===== src/rtl/muldiv_ctrl.sv =====
// muldiv_ctrl: iterative signed multiply / restoring divide sequencer.
// Operands are converted to magnitudes on start, one shift-add or
// trial-subtract step runs per clock over a shared {acc, lo} shift
// register, and sign correction is applied in FIX when HI/LO are written.
//
// Ports:
//   clk       system clock, rising edge
//   reset     asynchronous active-low reset
//   start     operation request, sampled only in IDLE
//   op        0 = MULT, 1 = DIV (sampled with start)
//   A, B      signed operands (sampled with start)
//   busy      operation in progress
//   done      one-cycle completion pulse
//   div_zero  last accepted DIV had B == 0
//   HI, LO    MULT: product high/low; DIV: remainder/quotient
//
// state  | meaning
// IDLE   | waiting for start
// MULT   | shift-add iteration, WIDTH edges
// DIV    | restoring-divide iteration, WIDTH edges
// FIX    | sign correction, write HI/LO, pulse done
module muldiv_ctrl #(
   parameter int WIDTH = 32
) (
   input  logic             clk,
   input  logic             reset,
   input  logic             start,
   input  logic             op,
   input  logic [WIDTH-1:0] A,
   input  logic [WIDTH-1:0] B,
   output logic             busy,
   output logic             done,
   output logic             div_zero,
   output logic [WIDTH-1:0] HI,
   output logic [WIDTH-1:0] LO
);

   localparam int CW = $clog2(WIDTH);
   localparam logic [1:0] S_IDLE = 2'd0;
   localparam logic [1:0] S_MULT = 2'd1;
   localparam logic [1:0] S_DIV  = 2'd2;
   localparam logic [1:0] S_FIX  = 2'd3;

   logic [1:0]       state_q, state_d;
   logic [CW-1:0]    cnt_q, cnt_d;
   logic             op_q, op_d;
   logic             neg_q, neg_d;
   logic             sa_q, sa_d;
   logic             zero_q, zero_d;
   logic [WIDTH-1:0] opnd_q, opnd_d;
   logic [WIDTH:0]   acc_q, acc_d;
   logic [WIDTH-1:0] lo_q, lo_d;
   logic [WIDTH-1:0] hi_out_q, hi_out_d;
   logic [WIDTH-1:0] lo_out_q, lo_out_d;
   logic             done_q, done_d;
   logic             div_zero_q, div_zero_d;

   // Magnitudes; the most-negative value maps to unsigned 2^(WIDTH-1).
   logic [WIDTH-1:0] abs_a, abs_b;
   assign abs_a = A[WIDTH-1] ? (~A + WIDTH'(1)) : A;
   assign abs_b = B[WIDTH-1] ? (~B + WIDTH'(1)) : B;

   // Multiply step: conditional add into the upper half, then shift right.
   logic [WIDTH:0] mul_sum;
   assign mul_sum = {1'b0, acc_q[WIDTH-1:0]} + (lo_q[0] ? {1'b0, opnd_q} : '0);

   // Divide step: shift dividend MSB into the remainder, trial subtract.
   logic [WIDTH:0]   rem_sh;
   logic [WIDTH+1:0] trial;
   assign rem_sh = {acc_q[WIDTH-1:0], lo_q[WIDTH-1]};
   assign trial  = {1'b0, rem_sh} - {2'b00, opnd_q};

   logic [2*WIDTH-1:0] prod, prod_neg;
   assign prod     = {acc_q[WIDTH-1:0], lo_q};
   assign prod_neg = ~prod + (2*WIDTH)'(1);

   always_comb begin
      state_d    = state_q;
      cnt_d      = cnt_q;
      op_d       = op_q;
      neg_d      = neg_q;
      sa_d       = sa_q;
      zero_d     = zero_q;
      opnd_d     = opnd_q;
      acc_d      = acc_q;
      lo_d       = lo_q;
      hi_out_d   = hi_out_q;
      lo_out_d   = lo_out_q;
      done_d     = 1'b0;
      div_zero_d = div_zero_q;
      case (state_q)
         S_IDLE: begin
            if (start) begin
               op_d       = op;
               neg_d      = A[WIDTH-1] ^ B[WIDTH-1];
               sa_d       = A[WIDTH-1];
               zero_d     = op && (B == '0);
               opnd_d     = op ? abs_b : abs_a;
               lo_d       = op ? abs_a : abs_b;
               acc_d      = '0;
               cnt_d      = '0;
               div_zero_d = 1'b0;
               if (op && (B == '0)) state_d = S_FIX;
               else if (op)         state_d = S_DIV;
               else                 state_d = S_MULT;
            end
         end
         S_MULT: begin
            acc_d = {1'b0, mul_sum[WIDTH:1]};
            lo_d  = {mul_sum[0], lo_q[WIDTH-1:1]};
            cnt_d = cnt_q + CW'(1);
            if (cnt_q == CW'(WIDTH-1)) state_d = S_FIX;
         end
         S_DIV: begin
            if (trial[WIDTH+1]) begin
               acc_d = rem_sh;
               lo_d  = {lo_q[WIDTH-2:0], 1'b0};
            end else begin
               acc_d = trial[WIDTH:0];
               lo_d  = {lo_q[WIDTH-2:0], 1'b1};
            end
            cnt_d = cnt_q + CW'(1);
            if (cnt_q == CW'(WIDTH-1)) state_d = S_FIX;
         end
         default: begin
            done_d  = 1'b1;
            state_d = S_IDLE;
            if (zero_q) begin
               div_zero_d = 1'b1;
            end else if (op_q) begin
               lo_out_d = neg_q ? (~lo_q + WIDTH'(1)) : lo_q;
               hi_out_d = sa_q ? (~acc_q[WIDTH-1:0] + WIDTH'(1)) : acc_q[WIDTH-1:0];
            end else begin
               hi_out_d = neg_q ? prod_neg[2*WIDTH-1:WIDTH] : prod[2*WIDTH-1:WIDTH];
               lo_out_d = neg_q ? prod_neg[WIDTH-1:0] : prod[WIDTH-1:0];
            end
         end
      endcase
   end

   always_ff @(posedge clk or negedge reset) begin
      if (!reset) begin
         state_q    <= S_IDLE;
         cnt_q      <= '0;
         op_q       <= 1'b0;
         neg_q      <= 1'b0;
         sa_q       <= 1'b0;
         zero_q     <= 1'b0;
         opnd_q     <= '0;
         acc_q      <= '0;
         lo_q       <= '0;
         hi_out_q   <= '0;
         lo_out_q   <= '0;
         done_q     <= 1'b0;
         div_zero_q <= 1'b0;
      end else begin
         state_q    <= state_d;
         cnt_q      <= cnt_d;
         op_q       <= op_d;
         neg_q      <= neg_d;
         sa_q       <= sa_d;
         zero_q     <= zero_d;
         opnd_q     <= opnd_d;
         acc_q      <= acc_d;
         lo_q       <= lo_d;
         hi_out_q   <= hi_out_d;
         lo_out_q   <= lo_out_d;
         done_q     <= done_d;
         div_zero_q <= div_zero_d;
      end
   end

   assign busy     = (state_q != S_IDLE);
   assign done     = done_q;
   assign div_zero = div_zero_q;
   assign HI       = hi_out_q;
   assign LO       = lo_out_q;

endmodule


===== config.mk =====
export PLATFORM = asap7
export DESIGN_NAME = muldiv_ctrl
export DESIGN_NICKNAME = d
export VERILOG_FILES = /design/src/rtl/muldiv_ctrl.sv
export SDC_FILE = /design/constraint.sdc
export NUM_CORES = 1
export LEC_CHECK = 0
export ABC_AREA = 1
export BUFFER_PORTS_ARGS = -buffer_cell BUFx2_ASAP7_75t_R
export CORE_UTILIZATION = 55
export CORNER = WC
export DETAILED_ROUTE_END_ITERATION = 8
export GPL_ROUTABILITY_DRIVEN = 0
export PLACE_DENSITY = 0.78
export SLEW_MARGIN = 25
export SYNTH_ARGS = -nofsm -noshare
export SYNTH_HDL_FRONTEND = slang
export SYNTH_SLANG_ARGS = --single-unit

===== constraint.sdc =====
# times in ps, capacitances in fF
create_clock -name clk -period 1344 [get_ports clk]
set_input_delay 67.2 -clock clk [delete_from_list [all_inputs] [get_ports clk]]
set_output_delay 67.2 -clock clk [all_outputs]
set_load 0.5 [all_outputs]

==> flow_summary.toml, run 1 <==
[detailed_routing]
m4_length_um = 1200
detail_route.vias_per_cell = 7.91
detail_route.drc_violations = 0
wl_per_cell_um = 2.61
dr_total_vias = 22900
drt-pass1-iter-count = 4
detail_route.wirelength.m2_um = 2350
final_antenna_net_count = 0
detailedRoute.firstIterationViolations = 445
wl_m3_um = 3770
routed_wl_um = 7550

[die]
std_cell_rows = 84
initial_core_util_pct = 55.6
core_area_um2 = 517
die_height_um = 24.9
die-area_um2 = 618
num_io_pins = 135
dieWidth_um = 24.9

[yosys]
synthCells = 2456
netlist-cell-type-count = 49
yosysSeqAreaShare_pct = 22.8
yosysTopAreaCellShare_pct = 22.8
ys.warnings.count = 1
ys_ff_latch = 173
syn_avg_cell_area_um2 = 0.117
count_leader_synth = "INVx1_ASAP7_75t_R"
synth_cell_count_leaders = "INVx1_ASAP7_75t_R (361), NOR2x1_ASAP7_75t_R (237), NAND2x1_ASAP7_75t_R (234)"
synth-main-ff-cell = "DFFASRHQNx1_ASAP7_75t_R"
synth_area_um2 = 287
async_flop_share_pct = 100
synth_top_cells_by_area = "DFFASRHQNx1_ASAP7_75t_R (23%), AOI21x1_ASAP7_75t_R (7.6%), NOR2x1_ASAP7_75t_R (7.2%)"
synthDominantAreaCellType = "DFFASRHQNx1_ASAP7_75t_R"

[setup_path]
required_ps = 1427
setup.worst_path.class = "reg -> reg"
crit_path_max_fanout = 22
cells_on_worst_reg2reg_path = 11
start_kind = "flop"
setup.reg_to_reg.worst_slack_ps = 579
regToRegStartpoint = "lo_q[31]$_DFFE_PN0P_"
cp-end-kind = "flop"
worstReg2RegEnd = "acc_q[7]$_DFFE_PN0P_"
timing.critical_path.arrival_ps = 848

[clocking]
clock_sinks = 173
ctsRootBufferMaster = "BUFx8_ASAP7_75t_R"
cts.clk_slew.worst_paths_ps = 21
cts_tree = "built"
clk_latency_ps = 122
clk_path_buf_depth = 2
number_of_gates_resized_after_cts = 0
htreeDepth = 4
tritoncts.num_buffers = 17

[place]
post_dp_cell_area_um2 = 301
place.detailed.hpwl_um = 6210
numPortBuffers = 134

[timing]
achievable_clock_frequency_mhz = 1310
grt_setup_unrepaired = "false"
max_slew_margin_pct = 26.0
tns_ps = 0
report.final.slew_viol_count = 0
finalCriticalPeriod_ps = 765
post-route-period-util_pct = 56.9
timing.final.setup_violations = 0
fin_skew_ps = 10.0
finalHoldViolations = 0
max_slew.worst_pin.slew_ps = 237

[global_routing]
globalRouteOverflowTotal = 0
grt_max_degree = 64
grt_first_pass_wirelength_um = 11300
grt_pass1_vias = 20300
groute.usage.overall_pct = 14.7

[power_and_ir_drop]
p_total_mw = 1.66
leakage_nw = 3010
power-per-cell-area_nw_per_um2 = 5330
irDropWorstVdd_mv = 1.71

[job]
max_cap_viol_count = 0

[worst_hold_path]
timing.hold.worst_endpoint = "opnd_q[25]$_DFFE_PN0P_"
hold-path-cell-count = 4
hold_path_startpoint = "A[25]"
worstHoldPathType = "in -> reg"

[finish]
finalInstanceArea_um2 = 312
layout.filler_cells = 2698
diodes = 0
layout-drive-gt1-share_pct = 25.8
area.growth.synth_to_final_pct = 8.74
layout.nets = 2780

[status]
run_status = "finished, final reports clean"
==> layer usage <==
layer	vias up	track usage [%]	share of wire, %
M1	8316	-	-
M3	1995	30.5	50
M2	12300	31.8	31
M7	-	0	0
M4	223	5.78	16
M6	0	0	0.13
M5	12	3.32	2.9
==> where the power goes <==
| part | total, mW | leakage, nW | switching [mW] | internal [mW] |
|---|---|---|---|---|
| clock network | 0.143 | 161 | 0.0547 | 0.0881 |
| logic | 1.22 | 2440 | 0.678 | 0.535 |
| registers | 0.305 | 410 | 0.0949 | 0.210 |
| total | 1.66 | 3010 | 0.828 | 0.833 |
==> critical path: stages (launching register included) <==
cell and delay (ps):
DFFASRHQNx1_ASAP7_75t_R 153, NAND2x2_ASAP7_75t_R 59, AOI21x1_ASAP7_75t_R 25, OAI21x1_ASAP7_75t_R 38, AOI21x1_ASAP7_75t_R 36, OAI21x1_ASAP7_75t_R 43
AOI21x1_ASAP7_75t_R 37, OAI21x1_ASAP7_75t_R 96, BUFx2_ASAP7_75t_R 119, OA21x2_ASAP7_75t_R 65, OAI21x1_ASAP7_75t_R 18, AOI21x1_ASAP7_75t_R 24
==> registers in the layout, summed over array words and instances, names as in the netlist <==
| name | cells |
|---|---|
| state_q | 2 |
| acc_q | 32 |
| lo_q | 32 |
| HI | 32 |
| sa_q | 1 |
| done | 1 |
| zero_q | 1 |
| div_zero | 1 |
| neg_q | 1 |
| cnt_q | 5 |
| op_q | 1 |
| opnd_q | 32 |
| LO | 32 |
==> through the flow <==
step | cells | util [%] | hold slack, ps | setup WS (ps)
3_3_place_gp | 2832 | 58.1 | 83.3 | 612
5_1_grt | 2891 | 60.4 | 1.55 | 563
6_report | 2891 | 60.4 | 2.47 | 579
2_1_floorplan | 2628 | - | 39.0 | 764
3_5_place_dp | 2836 | 58.2 | 83.8 | 600
4_1_cts | 2876 | 59.9 | 0.221 | 595
==> how the worst max path moves through the flow <==
stage / start / end / slack (ps) / cells after the start
floorplan: lo_q[0]$_DFFE_PN0P_ / acc_q[9]$_DFFE_PN0P_ / 764 / 13
global placement: acc_q[2]$_DFFE_PN0P_ / acc_q[1]$_DFFE_PN0P_ / 612 / 12
detailed placement: lo_q[31]$_DFFE_PN0P_ / acc_q[8]$_DFFE_PN0P_ / 600 / 11
CTS: lo_q[31]$_DFFE_PN0P_ / acc_q[7]$_DFFE_PN0P_ / 595 / 11
global route: lo_q[31]$_DFFE_PN0P_ / acc_q[7]$_DFFE_PN0P_ / 563 / 11
finish: lo_q[31]$_DFFE_PN0P_ / acc_q[7]$_DFFE_PN0P_ / 579 / 11
==> what timing repair did <==
action | CTS | global route
setup buffers | 0 | 0
hold buffers | 8 | 1
endpoints found under the hold margin | 74 | 1
==> cell type report <==
class / instances / area, um^2 / area share (%)
tie: 173 / 7.57 / 2.42
tap: 168 / 4.90 / 1.57
inverter: 382 / 17.2 / 5.50
clock inverter: 6 / 1.34 / 0.429
sequential: 173 / 65.6 / 21.0
clock buffer: 26 / 6.93 / 2.22
multi-input combinational: 1782 / 193 / 61.9
timing repair buffer: 181 / 15.4 / 4.94
==> cell families (layout without fill, tap and decap cells) <==
group / count (synthesis) / after routing / share of synthesized area, %
adders and majority gates: 11 / 11 / 0.553
AOI/OAI and AO/OA: 756 / 756 / 29.2
buffers and inverters: 500 / 595 / 9.81
xor gates and xnor gates: 166 / 166 / 9.32
and+or+nand+nor: 849 / 849 / 28.3
DFF: 173 / 173 / 22.8
other: 1 / 173 / 0.0152
==> cell usage in the layout (no fill, tap or decap), types with 8 or more instances in the layout <==
cell type and instances:
INVx1_ASAP7_75t_R 357, NOR2x1_ASAP7_75t_R 237, NAND2x1_ASAP7_75t_R 234, AO21x1_ASAP7_75t_R 197
AOI21x1_ASAP7_75t_R 188, OAI21x1_ASAP7_75t_R 174, DFFASRHQNx1_ASAP7_75t_R 173, TIEHIx1_ASAP7_75t_R 173
BUFx2_ASAP7_75t_R 157, AND2x2_ASAP7_75t_R 136, XOR2x2_ASAP7_75t_R 120, OA21x2_ASAP7_75t_R 95
AND3x1_ASAP7_75t_R 68, OR3x1_ASAP7_75t_R 42, NAND3x1_ASAP7_75t_R 39, XNOR2x2_ASAP7_75t_R 36
AO221x1_ASAP7_75t_R 29, AOI22x1_ASAP7_75t_R 26, NAND2x2_ASAP7_75t_R 25, INVx2_ASAP7_75t_R 21
AND4x1_ASAP7_75t_R 19, AO22x1_ASAP7_75t_R 19, BUFx16f_ASAP7_75t_R 16, NOR2x2_ASAP7_75t_R 14
AOI211x1_ASAP7_75t_R 13, BUFx10_ASAP7_75t_R 13, OR2x2_ASAP7_75t_R 9, MAJx2_ASAP7_75t_R 9
XNOR2x1_ASAP7_75t_R 8
(Power assumes the default switching activity.)
==> inputs of run 2 (changes only) <==
- ABC_AREA: 1 -> 0
- PLACE_DENSITY: 0.78 -> 0.79
- clock period: 1344 -> 770 ps (I/O delays scaled with it)
==> run 2 against run 1 <==
- utilization grew 2.3 points
- sequential share of layout area grew 1.8 points
- first-iteration DRC count grew 26%
- die area shrank 10%
- global-route usage grew 0.28 points
- clock power grew 65%
- synthesized cell count shrank 18%
- area after synthesis shrank 11%
- clock-buffer cell count shrank 6
==> flow_summary.toml, run 2 <==
[status]
run_status = "finished, final reports clean"

[global_routing]
grt_max_degree = 65
globalRouteOverflowTotal = 0
grt_first_pass_wirelength_um = 10400
groute.usage.overall_pct = 14.9
grt_pass1_vias = 18400

[finish]
diodes = 0
finalInstanceArea_um2 = 288
fin_cells = 2541
area.growth.synth_to_final_pct = 12.9
layout.filler_cells = 2323
layout.cells.most_common = "BUFx2_ASAP7_75t_R"
layout_common_cells = "BUFx2_ASAP7_75t_R (286), AO21x1_ASAP7_75t_R (224), XNOR2x2_ASAP7_75t_R (199)"
layout.nets = 2440
layout-drive-gt1-share_pct = 46.1

[clocking]
cts_tree = "built"
clk_path_buf_depth = 2
htreeDepth = 4
clk_latency_ps = 121
ctsRootBufferMaster = "BUFx8_ASAP7_75t_R"
cts.clk_slew.worst_paths_ps = 21
clock_sinks = 173
tritoncts.num_buffers = 17

[power_and_ir_drop]
leakage_nw = 2940
p_total_mw = 2.54
irDropWorstVdd_mv = 5.06
power-per-cell-area_nw_per_um2 = 8830

[timing]
achievable_clock_frequency_mhz = 1330
max_slew_margin_pct = 25.3
max_slew.worst_pin.slew_ps = 239
fin_skew_ps = 11.6
finalCriticalPeriod_ps = 754
tns_ps = 0
finalHoldViolations = 0
timing.final.setup_violations = 0
report.final.slew_viol_count = 0
grt_setup_unrepaired = "true"
post-route-period-util_pct = 97.9

[worst_hold_path]
hold_path_startpoint = "B[29]"
worstHoldPathType = "in -> reg"
timing.hold.worst_endpoint = "lo_q[31]$_DFFE_PN0P_"
hold-path-cell-count = 4

[die]
die_height_um = 23.5
std_cell_rows = 79
initial_core_util_pct = 55.6
core_area_um2 = 458
num_io_pins = 135
die-area_um2 = 553
dieWidth_um = 23.5

[yosys]
synth_cell_count_leaders = "AO21x1_ASAP7_75t_R (224), XNOR2x2_ASAP7_75t_R (199), AND2x2_ASAP7_75t_R (176)"
async_flop_share_pct = 100
netlist-cell-type-count = 38
synth_area_um2 = 255
yosysSeqAreaShare_pct = 25.7
synthDominantAreaCellType = "DFFASRHQNx1_ASAP7_75t_R"
syn_avg_cell_area_um2 = 0.126
ys.warnings.count = 1
count_leader_synth = "AO21x1_ASAP7_75t_R"
synth_top_cells_by_area = "DFFASRHQNx1_ASAP7_75t_R (26%), XNOR2x2_ASAP7_75t_R (13%), AO21x1_ASAP7_75t_R (7.7%)"
synth-main-ff-cell = "DFFASRHQNx1_ASAP7_75t_R"
ys_ff_latch = 173
synthCells = 2026
yosysTopAreaCellShare_pct = 25.7

[detailed_routing]
detailedRoute.firstIterationViolations = 562
detail_route.drc_violations = 0
dr_total_vias = 21200
routed_wl_um = 6980
final_antenna_net_count = 0
wl_per_cell_um = 2.75
drt-pass1-iter-count = 4
detail_route.vias_per_cell = 8.33

[setup_path]
cp-end-kind = "flop"
worstReg2RegEnd = "acc_q[30]$_DFFE_PN0P_"
regToRegStartpoint = "acc_q[0]$_DFFE_PN0P_"
timing.critical_path.arrival_ps = 858
setup.reg_to_reg.worst_slack_ps = 16
setup.worst_path.class = "reg -> reg"
start_kind = "flop"
cells_on_worst_reg2reg_path = 13
crit_path_max_fanout = 4
required_ps = 874

[place]
placed_cells_incl_taps = 2474
post_dp_cell_area_um2 = 277
place.detailed.hpwl_um = 5490
numPortBuffers = 134

[job]
max_cap_viol_count = 0
## run 2: cell count changes in the layout (fill, tap and decap cells not counted), sizes merged, moves of 58 or more
cell   before  now
OA211       1   59
NAND2     259  119
XNOR2      44  199
BUF       207  327
NOR2      251   63
OAI21     174   39
AOI21     188   25
XOR2      122   48
INV       385  167
## run 2: final cells by class
cell class,count,area [um^2],share of cell area [%]
sequential,173,65.6,22.8
timing repair buffer,307,23.6,8.20
multi-input combinational,1538,171,59.5
clock buffer,20,5.76,2.00
tap,158,4.61,1.60
inverter,160,7.00,2.43
clock inverter,12,2.51,0.872
tie,173,7.57,2.63
## run 2: cells by family after synthesis
logic type               synth area share, %
flip-flops                              25.7
buffers and inverters                   7.16
adder cells (fa/ha/maj)                 2.43
AND/OR/NAND/NOR                         22.1
AO/OA/AOI/OAI                           27.1
other                                 0.0172
XOR/XNOR                                15.5
## run 2: worst max-delay path: stages, from the launching register on
cell and delay [ps]:
DFFASRHQNx1_ASAP7_75t_R 105, INVx1_ASAP7_75t_R 36, FAx1_ASAP7_75t_R 54, INVx1_ASAP7_75t_R 27, MAJx2_ASAP7_75t_R 48, AO21x1_ASAP7_75t_R 38, AO222x2_ASAP7_75t_R 73, OA211x2_ASAP7_75t_R 67
OA31x2_ASAP7_75t_R 44, OA211x2_ASAP7_75t_R 56, OA21x2_ASAP7_75t_R 40, OR3x1_ASAP7_75t_R 46, XNOR2x2_ASAP7_75t_R 41, AO222x2_ASAP7_75t_R 63
## run 2: power breakdown
| part | internal [mW] | switching, mW |
|---|---|---|
| sequential | 0.351 | 0.109 |
| combinational | 0.984 | 0.857 |
| clock | 0.135 | 0.101 |
| total | 1.47 | 1.07 |
## run 2: layer usage
metal / GRT usage [%] / routed length, um / part of all wire, %
M5: 3.06 / 158 / 2.3
M4: 5.85 / 1250 / 18
M6: 0 / 8 / 0.11
M2: 35.0 / 2220 / 32
M7: 0 / 0 / 0
M3: 29.5 / 3340 / 48
## run 2: repair_timing
action / CTS / global route
endpoints found under the hold margin: 86 / 3
endpoints found under the setup margin: 0 / 6
setup buffers: 0 / 2
hold buffers: 28 / 3
## run 2: worst max-delay path by stage
| stage | endpoint | slack (ps) | from | cells after the start |
|---|---|---|---|---|
| 2_1_floorplan | acc_q[27]$_DFFE_PN0P_ | -152 | lo_q[0]$_DFFE_PN0P_ | 21 |
| 3_3_place_gp | acc_q[30]$_DFFE_PN0P_ | 21 | lo_q[0]$_DFFE_PN0P_ | 13 |
| 3_5_place_dp | acc_q[30]$_DFFE_PN0P_ | 13 | lo_q[0]$_DFFE_PN0P_ | 13 |
| 4_1_cts | acc_q[30]$_DFFE_PN0P_ | 7 | lo_q[0]$_DFFE_PN0P_ | 13 |
| 5_1_grt | acc_q[30]$_DFFE_PN0P_ | -1 | acc_q[0]$_DFFE_PN0P_ | 13 |
| 6_report | acc_q[30]$_DFFE_PN0P_ | 16 | acc_q[0]$_DFFE_PN0P_ | 13 |
## run 2: metrics by stage
stage	util [%]	hold WS, ps	setup slack (ps)
detailed placement	60.3	65.3	12.8
finish	62.7	3.83	16.4
floorplan	-	10.3	-152
global route	62.7	1.36	-0.972
CTS	62.6	0.365	7.08
global placement	60.1	66.2	20.7
==> inputs of run 3 (changes only) <==
- clock period: 770 -> 780 ps (I/O delays scaled with it)
==> run 3 against run 2 <==
- clock-buffer cell count fell by 3
- sequential share of layout area barely moved
- setup slack improved by 4.1 ps
- flip-flop and latch count did not move
- critical endpoint unchanged
- worst hold slack improved by 0.28 ps
- highest routed layer unchanged
- die area did not move
- largest cell class unchanged
==> flow_summary.toml, run 3 (synthesis results as in run 2) <==
[power_and_ir_drop]
power.combinational.fraction_pct = 72.5
pwr-share-clk_pct = 9.4
p_total_mw = 2.51
share_seq_of_total_power_pct = 18.1
power-per-cell-area_nw_per_um2 = 8730
irDropWorstVdd_mv = 4.81
leakage_nw = 2930
fraction_of_power_spent_switching_nets_pct = 42.3
total_switching_power_mw = 1.06
internal_power_mw = 1.44

[clocking]
clk_latency_ps = 123
clk_path_buf_depth = 2
tritoncts.num_buffers = 17
cts_tree = "built"
clock_sinks = 173
cts.clk_slew.worst_paths_ps = 23
htreeDepth = 4
ctsRootBufferMaster = "BUFx8_ASAP7_75t_R"

[setup_path]
worstPathBufferInverterCount = 2
start_kind = "flop"
timing.critical_path.arrival_ps = 865
timing.critical_path.from = "lo_q[0]$_DFFE_PN0P_"
cp-end-kind = "flop"
cells_on_worst_reg2reg_path = 13
worst_path_max_delay_cell = "DFFASRHQNx1_ASAP7_75t_R"
critPathMaxStageDelay_ps = 105
setup.worst_path.class = "reg -> reg"
required_ps = 885
setup.reg_to_reg.worst_slack_ps = 21
regToRegStartpoint = "lo_q[0]$_DFFE_PN0P_"
critPathTopFamily = "compound AO/OA/AOI/OAI gates"
crit_path_max_fanout = 27
worstReg2RegEnd = "acc_q[30]$_DFFE_PN0P_"
timing.critical_path.cells = "BUFx6f -> BUFx5 -> OR3x1 -> AND2x2 -> NAND2x1 -> OR2x2 -> OA222x2 -> OA222x2 -> OA21x2 -> OA21x2 -> OA22x2 -> XNOR2x2 -> AO222x2"

[worst_hold_path]
timing.hold.worst_endpoint = "lo_q[8]$_DFFE_PN0P_"
hold_path_startpoint = "B[8]"
worstHoldPathType = "in -> reg"
hold-path-cell-count = 4

[timing]
timing.final.setup_violations = 0
finalHoldViolations = 0
report.final.slew_viol_count = 0
fin_skew_ps = 12.4
max_slew_margin_pct = 26.4
achievable_clock_frequency_mhz = 1320
finalCriticalPeriod_ps = 759
post-route-period-util_pct = 97.4
max_slew.worst_pin.slew_ps = 235
grt_setup_unrepaired = "false"

[die]
initial_core_util_pct = 55.6
dieWidth_um = 23.5
std_cell_rows = 79
die_height_um = 23.5
num_io_pins = 135
core_area_um2 = 458
die-area_um2 = 553

[global_routing]
globalRouteOverflowTotal = 0
groute.usage.overall_pct = 15.0
grt_max_degree = 73
grt_pass1_vias = 18400
grt_first_pass_wirelength_um = 10400

[detailed_routing]
final_antenna_net_count = 0
detailedRoute.firstIterationViolations = 527
detail_route.vias_per_cell = 8.31
routed_wl_um = 7040
detail_route.drc_violations = 0
drt-pass1-iter-count = 4
wl_per_cell_um = 2.78
dr_total_vias = 21100

[job]
max_cap_viol_count = 0

[finish]
layout.filler_cells = 2352
fin_cells = 2534
layout_common_cells = "BUFx2_ASAP7_75t_R (282), AO21x1_ASAP7_75t_R (224), XNOR2x2_ASAP7_75t_R (199)"
diodes = 0
layout.cells.most_common = "BUFx2_ASAP7_75t_R"
layout-drive-gt1-share_pct = 46.0
layout.nets = 2433
area.growth.synth_to_final_pct = 12.7

[place]
place.detailed.hpwl_um = 5540
placed_cells_incl_taps = 2468
numPortBuffers = 134

[status]
run_status = "finished, final reports clean"
-- run 3: cell count changes in the layout (fill, tap and decap cells not counted), moves of 2 or more --
cell / before / now
CKINVDCx10_ASAP7_75t_R: 0 / 3
INVx3_ASAP7_75t_R: 0 / 2
CKINVDCx8_ASAP7_75t_R: 0 / 2
BUFx10_ASAP7_75t_R: 4 / 1
BUFx2_ASAP7_75t_R: 286 / 282
CKINVDCx6p67_ASAP7_75t_R: 4 / 2
-- run 3: timing repair --
item,in CTS,in global routing
setup buffers,0,1
hold endpoints to repair,93,6
setup endpoints to repair,0,1
hold buffers,31,2
-- run 3: layout make-up --
cell class | count | area [um^2] | area share [%]
multi-input cells | 1538 | 171 | 59.6
clock inverters | 15 | 3.25 | 1.13
repair buffers | 300 | 22.7 | 7.92
tie cells | 173 | 7.57 | 2.64
inverters | 160 | 7.00 | 2.44
clock buffers | 17 | 5.31 | 1.85
well taps | 158 | 4.61 | 1.60
flip-flops and latches | 173 | 65.6 | 22.8
-- run 3: worst max-delay path by stage --
| stage | endpoint | slack (ps) | depth (start not counted) |
|---|---|---|---|
| 6_report | acc_q[30]$_DFFE_PN0P_ | 21 | 13 |
| 5_1_grt | acc_q[31]$_DFFE_PN0P_ | 3 | 14 |
| 4_1_cts | acc_q[31]$_DFFE_PN0P_ | 27 | 14 |
| 3_5_place_dp | opnd_q[29]$_DFFE_PN0P_ | 26 | 12 |
| 3_3_place_gp | lo_q[30]$_DFFE_PN0P_ | 32 | 12 |
| 2_1_floorplan | acc_q[27]$_DFFE_PN0P_ | -142 | 21 |
-- run 3: power by group through the flow --
| stage | clock [mW] | combinational [mW] | sequential (mW) |
|---|---|---|---|
| 6_report | 0.236 | 1.82 | 0.452 |
| 5_1_grt | 0.244 | 1.87 | 0.457 |
| 4_1_cts | 0.236 | 1.79 | 0.450 |
| 3_5_place_dp | 0 | 1.78 | 0.454 |
| 3_3_place_gp | 0 | 1.76 | 0.451 |
| 2_1_floorplan | 0 | 1.56 | 0.401 |
-- run 3: metrics by stage --
| stage | TNS (ps) | util (%) | hold slack (ps) | worst slack (ps) | cell area [um^2] |
|---|---|---|---|---|---|
| final | 0 | 62.6 | 4.11 | 20.5 | 287 |
| after detailed placement | 0 | 60.2 | 74.9 | 25.9 | 276 |
| after floorplan | -1059 | - | 10.8 | -142 | 264 |
| after global routing | 0 | 62.6 | 1.07 | 3.40 | 287 |
| after CTS | 0 | 62.6 | 0.0225 | 26.6 | 287 |
| after global placement | 0 | 60.1 | 75.1 | 31.7 | 276 |
-- run 3: per-layer routing --
layer  global-route usage, %  wire length (um)
M4                      6.55              1240
M7                         0                 0
M6                         0                14
M3                      29.5              3350
M5                      3.02               161
M2                      34.7              2280
-- run 3: worst register-to-register path, stage delays in order, from the launching register on --
cell and delay, ps:
DFFASRHQNx1_ASAP7_75t_R 105, BUFx6f_ASAP7_75t_R 53, BUFx5_ASAP7_75t_R 73, OR3x1_ASAP7_75t_R 77, AND2x2_ASAP7_75t_R 39, NAND2x1_ASAP7_75t_R 24, OR2x2_ASAP7_75t_R 35, OA222x2_ASAP7_75t_R 54
OA222x2_ASAP7_75t_R 59, OA21x2_ASAP7_75t_R 40, OA21x2_ASAP7_75t_R 38, OA22x2_ASAP7_75t_R 35, XNOR2x2_ASAP7_75t_R 54, AO222x2_ASAP7_75t_R 59
